$ cat config.mk
export PLATFORM = ihp-sg13g2
export DESIGN_NAME = ccm_ctr_sched
export DESIGN_NICKNAME = d
export VERILOG_FILES = /design/src/rtl/ccm_ctr_sched.sv
export SDC_FILE = /design/constraint.sdc
export NUM_CORES = 1
export LEC_CHECK = 0
export BUFFER_PORTS_ARGS = -buffer_cell sg13g2_buf_4
export CORE_MARGIN = 20
export CORE_UTILIZATION = 61
export DETAILED_ROUTE_END_ITERATION = 8
export GPL_TIMING_DRIVEN = 0
export PLACE_DENSITY = 0.88
export SYNTH_ARGS = -nofsm -noshare
export SYNTH_HDL_FRONTEND = slang
export SYNTH_SLANG_ARGS = --single-unit
$ cat constraint.sdc
create_clock -name clk -period 2.2 [get_ports clk]
set_clock_uncertainty 0.15 [all_clocks]
set_input_delay 0.11 -clock clk [delete_from_list [all_inputs] [get_ports clk]]
set_output_delay 0.11 -clock clk [all_outputs]
set_load 0.01 [all_outputs]
$ cat src/rtl/ccm_ctr_sched.sv
// CCM counter-mode sequencer: packs byte-serial payload into 128-bit blocks,
// requests a keystream block per counter value and streams payload XOR keystream.
module ccm_ctr_sched #(
  parameter int WIDTH       = 8,
  parameter int WIDTH_NONCE = 100,
  parameter int WIDTH_FLAG  = 8,
  parameter int WIDTH_COUNT = 20
) (
  input  logic                   clk,
  input  logic                   reset,
  input  logic [WIDTH-1:0]       input_data,
  input  logic                   input_en,
  input  logic                   input_last,
  output logic                   input_ready,
  input  logic [WIDTH_NONCE-1:0] ccm_ctr_nonce,
  input  logic [WIDTH_FLAG-1:0]  ccm_ctr_flag,
  output logic                   aes_start,
  output logic [127:0]           aes_block,
  input  logic                   aes_done,
  input  logic [127:0]           aes_result,
  output logic [WIDTH-1:0]       out_data,
  output logic                   out_en,
  output logic                   busy,
  output logic                   ctr_overflow
);

  localparam int NBYTES = 128 / WIDTH;
  localparam int IW     = $clog2(NBYTES);

  localparam logic [IW-1:0]          IDX_ONE   = IW'(1);
  localparam logic [IW-1:0]          IDX_MAX   = IW'(NBYTES - 1);
  localparam logic [WIDTH_COUNT-1:0] COUNT_ONE = WIDTH_COUNT'(1);

  typedef enum logic [2:0] {IDLE, FILL, REQ, WAIT, DRAIN} state_e;

  state_e                 state_q, state_d;
  logic [127:0]           data_q, data_d;
  logic [127:0]           ks_q, ks_d;
  logic [IW-1:0]          idx_q, idx_d;
  logic                   last_q, last_d;
  logic [WIDTH_NONCE-1:0] nonce_q, nonce_d;
  logic [WIDTH_FLAG-1:0]  flag_q, flag_d;
  logic [WIDTH_COUNT-1:0] count_q, count_d;
  logic                   ovf_q, ovf_d;

  // Byte 0 of a block occupies the most significant lane.
  function automatic int lane_lsb(input logic [IW-1:0] idx);
    return (NBYTES - 1 - int'(idx)) * WIDTH;
  endfunction

  always_comb begin
    // NOTE: every next-state signal gets a hold default first so no path leaves
    // one unassigned, which would otherwise infer a latch.
    state_d = state_q;
    data_d  = data_q;
    ks_d    = ks_q;
    idx_d   = idx_q;
    last_d  = last_q;
    nonce_d = nonce_q;
    flag_d  = flag_q;
    count_d = count_q;
    ovf_d   = ovf_q;

    unique case (state_q)
      IDLE: begin
        if (input_en) begin
          nonce_d = ccm_ctr_nonce;
          flag_d  = ccm_ctr_flag;
          ovf_d   = 1'b0;
          count_d = COUNT_ONE;
          data_d  = '0;
          data_d[lane_lsb('0) +: WIDTH] = input_data;
          last_d  = input_last;
          idx_d   = input_last ? '0 : IDX_ONE;
          state_d = input_last ? REQ : FILL;
        end
      end
      FILL: begin
        if (input_en) begin
          data_d[lane_lsb(idx_q) +: WIDTH] = input_data;
          idx_d = idx_q + IDX_ONE;
          if (input_last || idx_q == IDX_MAX) begin
            idx_d   = '0;
            last_d  = input_last;
            state_d = REQ;
          end
        end else if (input_last) begin
          // An empty block after an exactly-full one needs no keystream.
          if (idx_q == '0) begin
            count_d = COUNT_ONE;
            state_d = IDLE;
          end else begin
            idx_d   = '0;
            last_d  = 1'b1;
            state_d = REQ;
          end
        end
      end
      REQ: state_d = WAIT;
      WAIT: begin
        if (aes_done) begin
          ks_d    = aes_result;
          state_d = DRAIN;
        end
      end
      DRAIN: begin
        idx_d = idx_q + IDX_ONE;
        if (idx_q == IDX_MAX) begin
          idx_d = '0;
          if (last_q) begin
            count_d = COUNT_ONE;
            state_d = IDLE;
          end else begin
            data_d  = '0;
            count_d = count_q + COUNT_ONE;
            if (&count_q) ovf_d = 1'b1;
            state_d = FILL;
          end
        end
      end
      default: state_d = IDLE;
    endcase
  end

  // NOTE: the block buffers are reset too, so unfilled lanes are zero padding
  // and no stale payload of an abandoned message can ever reach the output.
  always_ff @(posedge clk or negedge reset) begin
    if (!reset) begin
      state_q <= IDLE;
      data_q  <= '0;
      ks_q    <= '0;
      idx_q   <= '0;
      last_q  <= 1'b0;
      nonce_q <= '0;
      flag_q  <= '0;
      count_q <= COUNT_ONE;
      ovf_q   <= 1'b0;
    end else begin
      // NOTE: non-blocking assignments so every register samples pre-edge values.
      state_q <= state_d;
      data_q  <= data_d;
      ks_q    <= ks_d;
      idx_q   <= idx_d;
      last_q  <= last_d;
      nonce_q <= nonce_d;
      flag_q  <= flag_d;
      count_q <= count_d;
      ovf_q   <= ovf_d;
    end
  end

  // Outputs decode straight from state so a reset drops them without a clock.
  assign input_ready  = (state_q == IDLE) || (state_q == FILL);
  assign busy         = (state_q != IDLE);
  assign aes_start    = (state_q == REQ);
  assign aes_block    = (state_q == REQ || state_q == WAIT) ? {flag_q, nonce_q, count_q} : '0;
  assign out_en       = (state_q == DRAIN);
  assign out_data     = (state_q == DRAIN) ?
                        (data_q[lane_lsb(idx_q) +: WIDTH] ^ ks_q[lane_lsb(idx_q) +: WIDTH]) : '0;
  assign ctr_overflow = ovf_q;

endmodule

Word-level counts from Yosys, hierarchy flattened
Index checks and enable logic that the tools add are counted.
Widths: inputs -> output; s select.

storage, ports and cells
  register bits = 393
  bits of input ports = 249
  output and inout bits = 141
  word-level logic and storage cells = 97

operators by class
  $add $sub $neg = 4
  equal/unequal tests = 17
  shift operators = 4
  mux-type cells = 44
  bitwise gates (word level) = 1
  reductions and logical operators = 18

operators with widths
  kind                      number
  $mux 128                  5
  $pmux 128 s3              1
  $shiftx 128x8->8          2
  $bwmux 128                1
  $shift 8x33->128 const A  1
  $shiftx 8x33->128         1
  $mux 20                   6
  $pmux 20 s3               1
  $neg 8->33                1
  $mux 4                    6
  $add 20x1->20 const B     1
  $reduce_and 20->1         1
  $reduce_and 5->1          4
  $mux 3                    6
  $pmux 3 s5                1
  $ne 2x2->1 const B        7
  $pmux 4 s3                1
  $mux 1                    11
  $ne 3x3->1 const B        3
  $mux 8                    1
  $xor 8x8->8               1
  $eq 3x2->1 const B        2
  $reduce_and 6->1          1
  $reduce_bool 3->1         2
  other kinds (14)          21

Logic depth before layout (Yosys ltp)
Gate-level depths: netlist (run 1).

  depth in word-level cells = 6
  mapped depth = 10
  depth with buffers taken out = 5

Worst setup path after synthesis (run 1)
OpenSTA, ideal clock, no wires.

  path kind = register to register
  start point = reg idx_q[2]
  end point = reg count_q[10]
  library setup time = 0.119 ns
  arrival time = 1.063 ns
  required time = 1.931 ns
  path slack = 0.868 ns
  cell stages (with the launch flop) = 11
  buffers on the path = 5
  clock period less this slack = 1.332 ns
  path through = dfrbpq_1 > buf_8 > buf_8 > nand4_1 > buf_4 > o21ai_1 > a22oi_1 > buf_2 > buf_4 > a21o_1 > a21o_1

on the way
  word-level cells in the longest chain between the ends = 3
  elaborated cells on any way between the ends = 5
  classes of those cells = 3 x eq/ne; 2 x reduce/logical

ends and longest elaborated chain
  what                                                              line     source
  start, declared                                                   39       logic [IW-1:0] idx_q, idx_d;
  start signal, assigned                                            143      idx_q <= idx_d;
  $eq 4x4->1 / $logic_not 4->1 (equally long branches)              108, 89
  $ne 2x1->1 (no source line) / $ne 2x2->1 (equally long branches)  -
  $reduce_and 6->1 (no source line) (*)                             -
  end signal, assigned                                              147      count_q <= count_d;
  end, declared                                                     43       logic [WIDTH_COUNT-1:0] count_q, count_d;

Every way passes the cells marked *; elsewhere a longest branch is shown, timed or not.
A chain may end at the register's enable or synchronous reset.

Final worst setup path (run 1)
  start point = reg idx_q[0]
  end point = out out_data[5]

on the way
  word-level cells in the longest chain between the ends = 4
  elaborated cells on any way between the ends = 5
  classes of those cells = 1 x add/sub; 2 x shift; 1 x mux; 1 x bitwise

ends and longest elaborated chain
  what              line  source
  $sub 4x4->5 (*)   48    return (NBYTES - 1 - int'(idx)) * WIDTH;
  $shiftx 128x8->8  159   (data_q[lane_lsb(idx_q) +: WIDTH] ^ ks_q[lane_lsb(idx_q) +: WIDTH]) : '0;
  $xor 8x8->8 (*)   159
  $mux 8 (*)        158   assign out_data = (state_q == DRAIN) ?
  end, declared     21    output logic [WIDTH-1:0] out_data,

Marked as above.

==> flow_summary_export.csv, run 1 <==
group,metric,value,unit
outcome,status,"complete, but fails checks",
outcome,violations,"negative setup slack",
synthesis,yosysMostFrequentCell,"dfrbpq_1",
synthesis,yosys-top-cells-count,"dfrbpq_1, mux2_1, and2_1",
hold_path,worstHoldStart,"data_q[10]$_DFFE_PN0P_",
floorplanning,dieHeight,282,µm
pwr,leakage,1.07,µW
layout,drive_gt1_share,26.1,%
detailed_routing,drtPass1Iterations,5,
critical_path,crit_cells,10,
sta,drv_fanout,0,
pwr,peakVddDrop,0.00970,V
floorplanning,dieWidth,282,µm
sta,tightest_slew,0.395,ns
critical_path,end_kind,"primary output",
critical_path,critPathSlowestCell,"mux4_1",
cts,cts_buffers,59,
synthesis,yosysWarnings,1,
placement,pre_cts_ws,-0.526,ns
pwr,combPwrFrac,35.6,%
layout,multi_input_area,0.0145,mm²
synthesis,syn_inst,1734,
cts,path_clk_slew,0.03,ns
pwr,p_int,23200,µW
sta,max_slew_margin,84.3,%
critical_path,critPathLaunchType,"flop",
layout,register_area,0.0193,mm²
synthesis,ys_types,37,
pwr,switchingPower,8910,µW
synthesis,ys_seq_area_share,53.7,%
cts,cts-root-buf,"buf_8",
critical_path,crit_type,"flop to primary output",
critical_path,r2r_slack,-0.03,ns
critical_path,cp_cell_sequence,"buf_8 -> buf_8 -> buf_16 -> buf_4 -> mux4_1 -> nor3_2 -> nor2_2 -> o21ai_1 -> o21ai_1 -> buf_4",
detailed_routing,wl_metal4,22400,µm
floorplanning,placementRows,63,
global_route,grt_max_degree,9,
pwr,p_seq_share,44.3,%
cts,cts_tree,"built",
synthesis,netlist_area,0.0359,mm²
cts,clkLatencyLatePin,0.35,ns
critical_path,critPathMaxStageDelay,0.28,ns
synthesis,synth_area_leader_cell,"dfrbpq_1",
sta,setup_tns,-0.181,ns
synthesis,synthesis.nets,1983,
synthesis,synth_area_per_cell,20.7,µm²
global_route,grt_antenna_before_repair,0,
sta,setup_ws,-0.0548,ns
synthesis,ys.flop_type,"dfrbpq_1",
sta,max_clock_freq,444,MHz
global_route,grt-ovfl-total,0,
detailed_routing,wl_metal2,60500,µm
cts,ctsLongestPathBuffers,3,
detailed_routing,viasPerCell,7.86,
layout,diodes,0,
sta,hold_ws,0.145,ns
pwr,clkPwrFrac,20.1,%
placement,port_buffers,379,
floorplanning,tap_cells,0,
detailed_routing,drt-initial-drc-count,2764,
critical_path,worstPathMaxFanout,7,
sta,grt_setup_unrepaired,"yes",
detailed_routing,wirelength,129000,µm
detailed_routing,detail_route.wl_per_cell,49.2,µm
layout,syn_to_final_growth,41.3,%
pwr,power.density,634,mW/mm²
placement,gp_congestion,0.596,
global_route,grt_pass1_vias,19200,
floorplanning,io_pins,390,
critical_path,critPathBufInv,5,
global_route,grt_first_pass_wirelength,169000,µm
critical_path,cp.required,1.94,ns
pwr,swShare,27.7,%
sta,fin_crit,2.25,ns
critical_path,cp-startpoint,"idx_q[0]$_DFFE_PN0P_",
placement,dp_hpwl,72000,µm
synthesis,synth_top_area_share,53.7,%
global_route,grt.total_usage,19.0,%
detailed_routing,drtAntennaViolNets,0,
job,cap_violations,0,
detailed_routing,drc,0,
sta,slew_viol_final,0,
sta,min_period_over_period,102,%
critical_path,crit_end,"out_data[5]",
critical_path,crit_family,"buffers and inverters",
detailed_routing,wl_metal3,45700,µm
floorplanning,die-area,0.0798,mm²
critical_path,r2r-end,"data_q[117]$_DFFE_PN0P_",
cts,clock-sinks,393,
sta,finalHoldViolCount,0,
layout,finalNetCount,2867,
sta,setup_viol,5,
hold_path,holdCritPathClass,"flop to flop",
cts,htree_levels,3,
critical_path,critPathArrivalTime,1.99,ns
critical_path,r2r-start,"idx_q[3]$_DFFE_PN0P_",
floorplanning,core,0.0576,mm²
critical_path,r2r_cells,13,
floorplanning,initial_core_util,62.3,%
layout,fillers,1370,
detailed_routing,vias,20600,
synthesis,yosys-top-cells-area,"dfrbpq_1, mux2_1, mux4_1, and2_1, o21ai_1",
synthesis,synth_seq_cells,393,
cell type report:
cell class / count / area share, %
plain buffers: 183 / 4.82
clock buffers: 66 / 5.52
clock inverters: 1 / 0.0107
inverters: 17 / 0.200
multi-input cells: 1140 / 28.6
flip-flops and latches: 393 / 38.0
repair buffers: 824 / 22.9
timing repair:
item / 4_1_cts / 5_1_grt
setup endpoints to repair: 64 / 111
hold buffers: 249 / 0
setup buffers: 2 / 20
gates resized for setup: 79 / 90
hold endpoints to repair: 264 / 0
pin swaps: 22 / 37
worst min path at each step:
stage | end | slack (ns) | cells past startpoint
detailed placement | data_q[110]$_DFFE_PN0P_ | 0.13 | 2
finish | data_q[10]$_DFFE_PN0P_ | 0.15 | 2
floorplan | count_q[0]$_DFFE_PN1P_ | 0.06 | 0
global route | ks_q[45]$_DFFE_PN0P_ | 0.15 | 3
global placement | data_q[74]$_DFFE_PN0P_ | 0.13 | 2
CTS | data_q[14]$_DFFE_PN0P_ | 0.14 | 2
cell usage in the layout, fill, tap and decap left out, drive strengths merged, types with 15 or more instances in the layout:
master / synthesis / final
a221oi: 23 / 23
a21oi: 45 / 45
nor2: 34 / 34
buf: 184 / 824
mux4: 48 / 48
mux2: 262 / 262
nand2: 88 / 88
a21o: 15 / 15
o21ai: 149 / 149
inv: 17 / 18
and3: 19 / 19
nand3: 94 / 94
and2: 173 / 173
dfrbpq: 393 / 393
nand2b: 98 / 98
nor3: 38 / 38
dlygate4sd3: 0 / 249
cells by family after synthesis:
kind of cell / synth area share (%)
buffers and inverters: 6.46
muxes: 18.4
AOI/OAI and AO/OA: 6.44
DFF: 53.7
xor gates and xnor gates: 0.121
and+or+nand+nor: 14.9
registers in the layout, indices dropped and copies added (netlist names):
name / flops
flag_q: 8
idx_q: 4
state_q: 3
last_q: 1
data_q: 128
count_q: 20
nonce_q: 100
ks_q: 128
ctr_overflow: 1
power groups by stage:
| stage | Sequential [µW] | Clock, µW | Combinational [µW] |
|---|---|---|---|
| floorplan | 13600 | 0 | 5740 |
| global placement | 13900 | 0 | 8580 |
| detailed placement | 14000 | 0 | 9240 |
| CTS | 13900 | 6140 | 9920 |
| global route | 14300 | 6590 | 11800 |
| finish | 14200 | 6450 | 11500 |
worst reg2reg max path, stage delays in order, from the launching register on:
cell and delay, ns:
dfrbpq_1 0.19, buf_8 0.09, and4_1 0.11, buf_2 0.11
nand2_1 0.05, buf_4 0.10, buf_2 0.13, a21o_1 0.17
buf_4 0.13, buf_2 0.16, buf_4 0.14, buf_1 0.27
nand3_1 0.22, o21ai_1 0.08
metal layers:
layer   vias up  global-route usage [%]  part of all wire, %
Metal1     8174                       -                    -
Metal2    10000                    49.4                   47
Metal3     2316                    24.3                   35
Metal4       96                    5.41                   17
Metal5        -                   0.120                 0.49
stage by stage:
| step | total power (µW) | util, % | instance area (µm²) | cells |
|---|---|---|---|---|
| final | 32100 | 88.0 | 50700 | 2624 |
| after global routing | 32700 | 88.0 | 50700 | 2624 |
| after CTS | 30000 | 86.6 | 49900 | 2605 |
| after detailed placement | 23200 | 74.0 | 42600 | 2288 |
| after global placement | 22500 | 71.8 | 41400 | 2113 |
| after floorplan | 19400 | - | 35900 | 1734 |
(Power assumes the default switching activity.)
==> run 2: changes to the inputs <==
--- a/config.mk
+++ b/config.mk
@@ -10,7 +10,8 @@
 export CORE_UTILIZATION = 61
 export DETAILED_ROUTE_END_ITERATION = 8
 export GPL_TIMING_DRIVEN = 0
-export PLACE_DENSITY = 0.88
+export PLACE_DENSITY = 0.95
+export SLEW_MARGIN = 15
 export SYNTH_ARGS = -nofsm -noshare
 export SYNTH_HDL_FRONTEND = slang
 export SYNTH_SLANG_ARGS = --single-unit
==> run 2 against run 1 <==
- the run still ends with negative setup slack unresolved
- final cell count decreased by 0.30%
- critical path type unchanged
- hold slack improved by 0.017 ns
- power about the same
- non-clock buffer count decreased by 8
- routed wire length increased by 4.5%
- flip-flop and latch count unchanged
- setup slack got worse by 0.11 ns
- global-route usage increased by 0.87 points
==> flow_summary_export.csv, run 2 (same netlist as run 1, synthesis figures left out) <==
group,metric,value,unit
critical_path,r2r_cells,14,
job,cap_violations,0,
cts,cts-root-buf,"buf_8",
floorplanning,initial_core_util,62.3,%
cts,cts_tree,"built",
detailed_routing,vias,21200,
sta,setup_viol,16,
critical_path,worstPathMaxFanout,8,
hold_path,hold_depth,2,
outcome,status,"complete, but fails checks",
critical_path,critPathArrivalTime,2.10,ns
cts,htree_levels,3,
floorplanning,die-area,0.0798,mm²
cts,ctsLongestPathBuffers,3,
pwr,power.density,636,mW/mm²
detailed_routing,detail_route.wl_per_cell,51.6,µm
layout,final_common_cell,"buf_4",
sta,fin_crit,2.36,ns
sta,setup_tns,-1.28,ns
layout,syn_to_final_growth,40.8,%
layout,top_regs,"data_q: 128 flops, ks_q: 128 flops, nonce_q: 100 flops",
placement,place_inst,2285,
detailed_routing,wl_metal4,26200,µm
global_route,grt_first_pass_wirelength,176000,µm
layout,final_cell_mix,"buf_4, dfrbpq_1, mux2_1",
critical_path,r2r_slack,-0.13,ns
layout,fin_util,87.7,%
global_route,grt_max_degree,9,
critical_path,r2r-end,"data_q[94]$_DFFE_PN0P_",
detailed_routing,drtAntennaViolNets,0,
critical_path,crit_type,"flop to primary output",
floorplanning,dieHeight,282,µm
sta,tightest_slew,0.424,ns
sta,finalHoldViolCount,0,
outcome,violations,"negative setup slack",
cts,cts_buffers,59,
detailed_routing,wl_metal2,62000,µm
detailed_routing,drt-initial-drc-count,2987,
pwr,peakVddDrop,0.0197,V
global_route,grt.total_usage,19.8,%
pwr,leakage,1.08,µW
floorplanning,core,0.0576,mm²
hold_path,holdCritPathClass,"flop to flop",
critical_path,cp.required,1.94,ns
global_route,grt_antenna_before_repair,0,
critical_path,critPathLaunchType,"flop",
layout,finalNonFillerCells,2616,
detailed_routing,viasPerCell,8.11,
sta,min_period_over_period,107,%
sta,drv_fanout,0,
sta,max_clock_freq,423,MHz
cts,path_clk_slew,0.03,ns
global_route,grt-ovfl-total,0,
layout,finalNetCount,2859,
sta,grt_setup_unrepaired,"yes",
critical_path,r2r-start,"idx_q[1]$_DFFE_PN0P_",
sta,slew_viol_final,0,
floorplanning,io_pins,390,
hold_path,min_to,"data_q[24]$_DFFE_PN0P_",
detailed_routing,drc,0,
cts,clock-sinks,393,
detailed_routing,drtPass1Iterations,5,
placement,pre_cts_ws,-0.437,ns
placement,gp_congestion,0.561,
hold_path,worstHoldStart,"data_q[24]$_DFFE_PN0P_",
placement,dp_hpwl,76400,µm
detailed_routing,wl_metal3,45700,µm
layout,diodes,0,
cts,clkLatencyLatePin,0.35,ns
floorplanning,tap_cells,0,
sta,setup_ws,-0.165,ns
floorplanning,dieWidth,282,µm
placement,port_buffers,379,
critical_path,end_kind,"primary output",
global_route,grt_pass1_vias,19300,
layout,drive_gt1_share,26.0,%
floorplanning,placementRows,63,
detailed_routing,wirelength,135000,µm
sta,max_slew_margin,83.1,%
run 2: cell count changes in the layout (fill, tap and decap cells not counted), moves of 2 or more:
cell    before  now
buf_4      441  429
buf_8       48   54
nor3_1      20   18
nor3_2      18   20
buf_16      70   66
buf_2       79   82
run 2: metrics by stage:
stage / area (µm²) / total power, µW / hold slack [ns]
detailed placement: 42600 / 23300 / 0.133
CTS: 49900 / 30200 / 0.147
global placement: 41400 / 22500 / 0.125
floorplan: 35900 / 19400 / 0.0570
global route: 50500 / 32600 / 0.139
finish: 50500 / 32100 / 0.163
run 2: what timing repair did:
| item | 4_1_cts | 5_1_grt |
|---|---|---|
| setup endpoints to repair | 8 | 46 |
| hold buffers | 249 | 0 |
| pin swaps | 19 | 37 |
| setup buffers | 1 | 15 |
| endpoints found under the hold margin | 261 | 0 |
| resized for setup | 80 | 68 |
run 2: final cells by class:
cell class	count	area (µm²)
multi-input cells	1140	14500
clock buffers	66	2800
fillers	1359	7100
flip-flops and latches	393	19300
clock inverters	1	5.44
plain buffers	183	2420
repair buffers	816	11400
inverters	17	98.0
run 2: layer usage:
metal | share of wire (%) | global-route usage (%)
Metal5 | 0.84 | 0.338
Metal3 | 34 | 23.6
Metal4 | 19 | 6.72
Metal2 | 46 | 52.6
run 2: worst max-delay path by stage:
stage / slack (ns) / cells after the start / start / end
finish: -0.16 / 10 / idx_q[0]$_DFFE_PN0P_ / out_data[2]
global route: -0.22 / 10 / idx_q[0]$_DFFE_PN0P_ / out_data[2]
CTS: 0.00009 / 12 / idx_q[1]$_DFFE_PN0P_ / out_data[4]
detailed placement: -0.44 / 12 / idx_q[1]$_DFFE_PN0P_ / out_data[5]
global placement: -0.82 / 1 / reset / nonce_q[58]$_DFFE_PN0P_
floorplan: 0.87 / 10 / idx_q[2]$_DFFE_PN0P_ / count_q[10]$_DFFE_PN0P_
run 2: report_power, final:
| group | total (µW) | internal (µW) | switching (µW) |
|---|---|---|---|
| combinational | 11300 | 5990 | 5350 |
| clock | 6520 | 4040 | 2470 |
| sequential | 14300 | 13000 | 1230 |
run 2: worst max-delay path, cell delays in order (launching register included):
cell and delay [ns]:
dfrbpq_2 0.19, buf_8 0.09, buf_16 0.08, buf_2 0.11
buf_2 0.19, nand2_1 0.21, and3_1 0.17, a221oi_1 0.24
nor3_2 0.14, o21ai_1 0.18, buf_4 0.15
==> run 3: changes to the inputs <==
--- a/config.mk
+++ b/config.mk
@@ -6,10 +6,10 @@
 export NUM_CORES = 1
 export LEC_CHECK = 0
 export BUFFER_PORTS_ARGS = -buffer_cell sg13g2_buf_4
+export CORE_ASPECT_RATIO = 1.75
 export CORE_MARGIN = 20
 export CORE_UTILIZATION = 61
 export DETAILED_ROUTE_END_ITERATION = 8
-export GPL_TIMING_DRIVEN = 0
 export PLACE_DENSITY = 0.95
 export SLEW_MARGIN = 15
 export SYNTH_ARGS = -nofsm -noshare
==> run 3 against run 2 <==
- the run now ends clean
- final area is 3.8% lower
- power is 4.1% lower
- critical endpoint unchanged
- non-clock buffer count is 98 lower
==> flow_summary_export.csv, run 3 (same netlist as run 1, synthesis figures left out) <==
group,metric,value,unit
floorplanning,initial_core_util,61.8,%
critical_path,r2r_cells,9,
cts,cts-root-buf,"buf_16",
detailed_routing,vias,19400,
global_route,grt_antenna_before_repair,0,
cts,htree_levels,3,
critical_path,crit_cells,8,
sta,fin_crit,2.15,ns
sta,setup_ws,0.0488,ns
cts,clock-sinks,393,
critical_path,cpMostUsedCell,"o21ai_1",
pwr,clkPwrFrac,21.9,%
cts,cts_tree,"built",
floorplanning,dieHeight,361,µm
layout,register_area,0.0193,mm²
outcome,status,"completed",
floorplanning,core,0.0581,mm²
sta,tightest_slew,0.629,ns
detailed_routing,drt-initial-drc-count,2387,
pwr,p_seq_share,46.5,%
global_route,grt.total_usage,18.7,%
layout,finalNetCount,2761,
placement,pre_cts_ws,0.120,ns
floorplanning,tap_cells,0,
pwr,power.density,634,mW/mm²
layout,final_cell_mix,"buf_4, dfrbpq_1, mux2_1",
critical_path,cp_cell_sequence,"buf_2 -> buf_1 -> mux4_1 -> nor3_1 -> nor2_1 -> o21ai_1 -> o21ai_1 -> buf_4",
detailed_routing,wirelength,118000,µm
sta,finalHoldViolCount,0,
sta,min_period_over_period,97.8,%
floorplanning,placementRows,84,
sta,slew_viol_final,0,
layout,finalNonFillerCells,2518,
layout,fillers,1518,
detailed_routing,drtAntennaViolNets,0,
global_route,grt-ovfl-total,0,
layout,top_regs,"data_q: 128 flops, ks_q: 128 flops, nonce_q: 100 flops",
critical_path,critPathLaunchType,"flop",
layout,fin_util,83.7,%
sta,drv_fanout,0,
sta,setup_tns,0,ns
critical_path,critPathMaxStageDelay,0.31,ns
critical_path,crit_type,"flop to primary output",
critical_path,critPathBufInv,3,
pwr,swShare,26.4,%
placement,gp_congestion,0.637,
sta,max_slew_margin,74.9,%
global_route,grt_max_degree,9,
pwr,switchingPower,8150,µW
critical_path,cp.required,1.94,ns
sta,max_clock_freq,465,MHz
cts,ctsLongestPathBuffers,3,
placement,port_buffers,389,
detailed_routing,drtPass1Iterations,5,
layout,diodes,0,
layout,drive_gt1_share,20.8,%
pwr,p_total,30800,µW
critical_path,critPathSlowestCell,"buf_1",
sta,grt_setup_unrepaired,"yes",
cts,path_clk_slew,0.03,ns
floorplanning,die-area,0.0806,mm²
placement,place_inst,2195,
critical_path,critPathArrivalTime,1.89,ns
pwr,combPwrFrac,31.5,%
job,cap_violations,0,
detailed_routing,drc,0,
detailed_routing,viasPerCell,7.71,
layout,syn_to_final_growth,35.5,%
layout,final_common_cell,"buf_4",
cts,cts_buffers,59,
detailed_routing,detail_route.wl_per_cell,46.7,µm
pwr,leakage,1.18,µW
hold_path,holdCritPathClass,"primary input to asynchronous set/reset pin",
critical_path,crit_family,"buffers and inverters",
layout,multi_input_area,0.0143,mm²
pwr,p_int,22700,µW
floorplanning,io_pins,390,
cts,clkLatencyLatePin,0.28,ns
global_route,grt_first_pass_wirelength,167000,µm
global_route,grt_pass1_vias,18800,
floorplanning,dieWidth,223,µm
sta,setup_viol,0,
critical_path,end_kind,"primary output",
pwr,peakVddDrop,0.0119,V
placement,dp_hpwl,69200,µm
critical_path,worstPathMaxFanout,8,
==> run 3: path summary, 6_finish.rpt <==
path / to / slack (ns) / start
max in group asynchronous: ks_q[115]$_DFFE_PN0P_ / 1.03 / reset
min in group clk: data_q[110]$_DFFE_PN0P_ / 0.14 / data_q[110]$_DFFE_PN0P_
min: data_q[1]$_DFFE_PN0P_ / 0.06 / reset
min reg2reg: data_q[110]$_DFFE_PN0P_ / 0.14 / data_q[110]$_DFFE_PN0P_
max reg2reg: data_q[55]$_DFFE_PN0P_ / 0.07 / idx_q[0]$_DFFE_PN0P_
max: out_data[2] / 0.05 / idx_q[1]$_DFFE_PN0P_
==> run 3: power groups by stage <==
stage,Clock [µW],Combinational [µW],Sequential (µW)
finish,6760,9720,14300
global route,6950,10100,14500
CTS,6530,8990,14200
detailed placement,0,8460,14100
global placement,0,8120,14000
floorplan,0,5740,13600
==> run 3: per-stage QoR <==
stage | hold WS, ns | area [µm²]
5_1_grt | 0.0327 | 48600
6_report | 0.0610 | 48600
3_5_place_dp | 0.131 | 41300
2_1_floorplan | 0.0570 | 35900
3_3_place_gp | 0.126 | 41300
4_1_cts | 0.0455 | 48400
==> run 3: layout make-up <==
class                   instances  share of cell area, %
clock inverters                 1                 0.0112
inverters                      17                  0.198
repair buffers                901                   24.5
clock buffers                  66                   6.16
flip-flops and latches        393                   39.6
multi-input cells            1140                   29.5
==> run 3: worst register-to-register path: cells and delay by family (launching register included) <==
kind	cells	stage delay (ns)
compound gates	2	0.33
flops	1	0.25
simple gates	3	0.64
buf+inv	4	0.59
==> run 3: what timing repair did <==
item / in CTS / in global routing
resized for setup: 8 / 22
setup buffers: 0 / 7
pin swaps: 2 / 9
endpoints found under the setup margin: 7 / 24
hold endpoints to repair: 304 / 0
hold buffers: 249 / 0
==> run 3: metal layers <==
metal | vias up | wire, µm | share of wire (%) | global-route usage [%]
Metal4 | 95 | 20600 | 18 | 7.22
Metal1 | 7979 | - | - | -
Metal3 | 1914 | 38900 | 33 | 21.3
Metal5 | - | 464 | 0.39 | 0.0895
Metal2 | 9423 | 57500 | 49 | 50.5
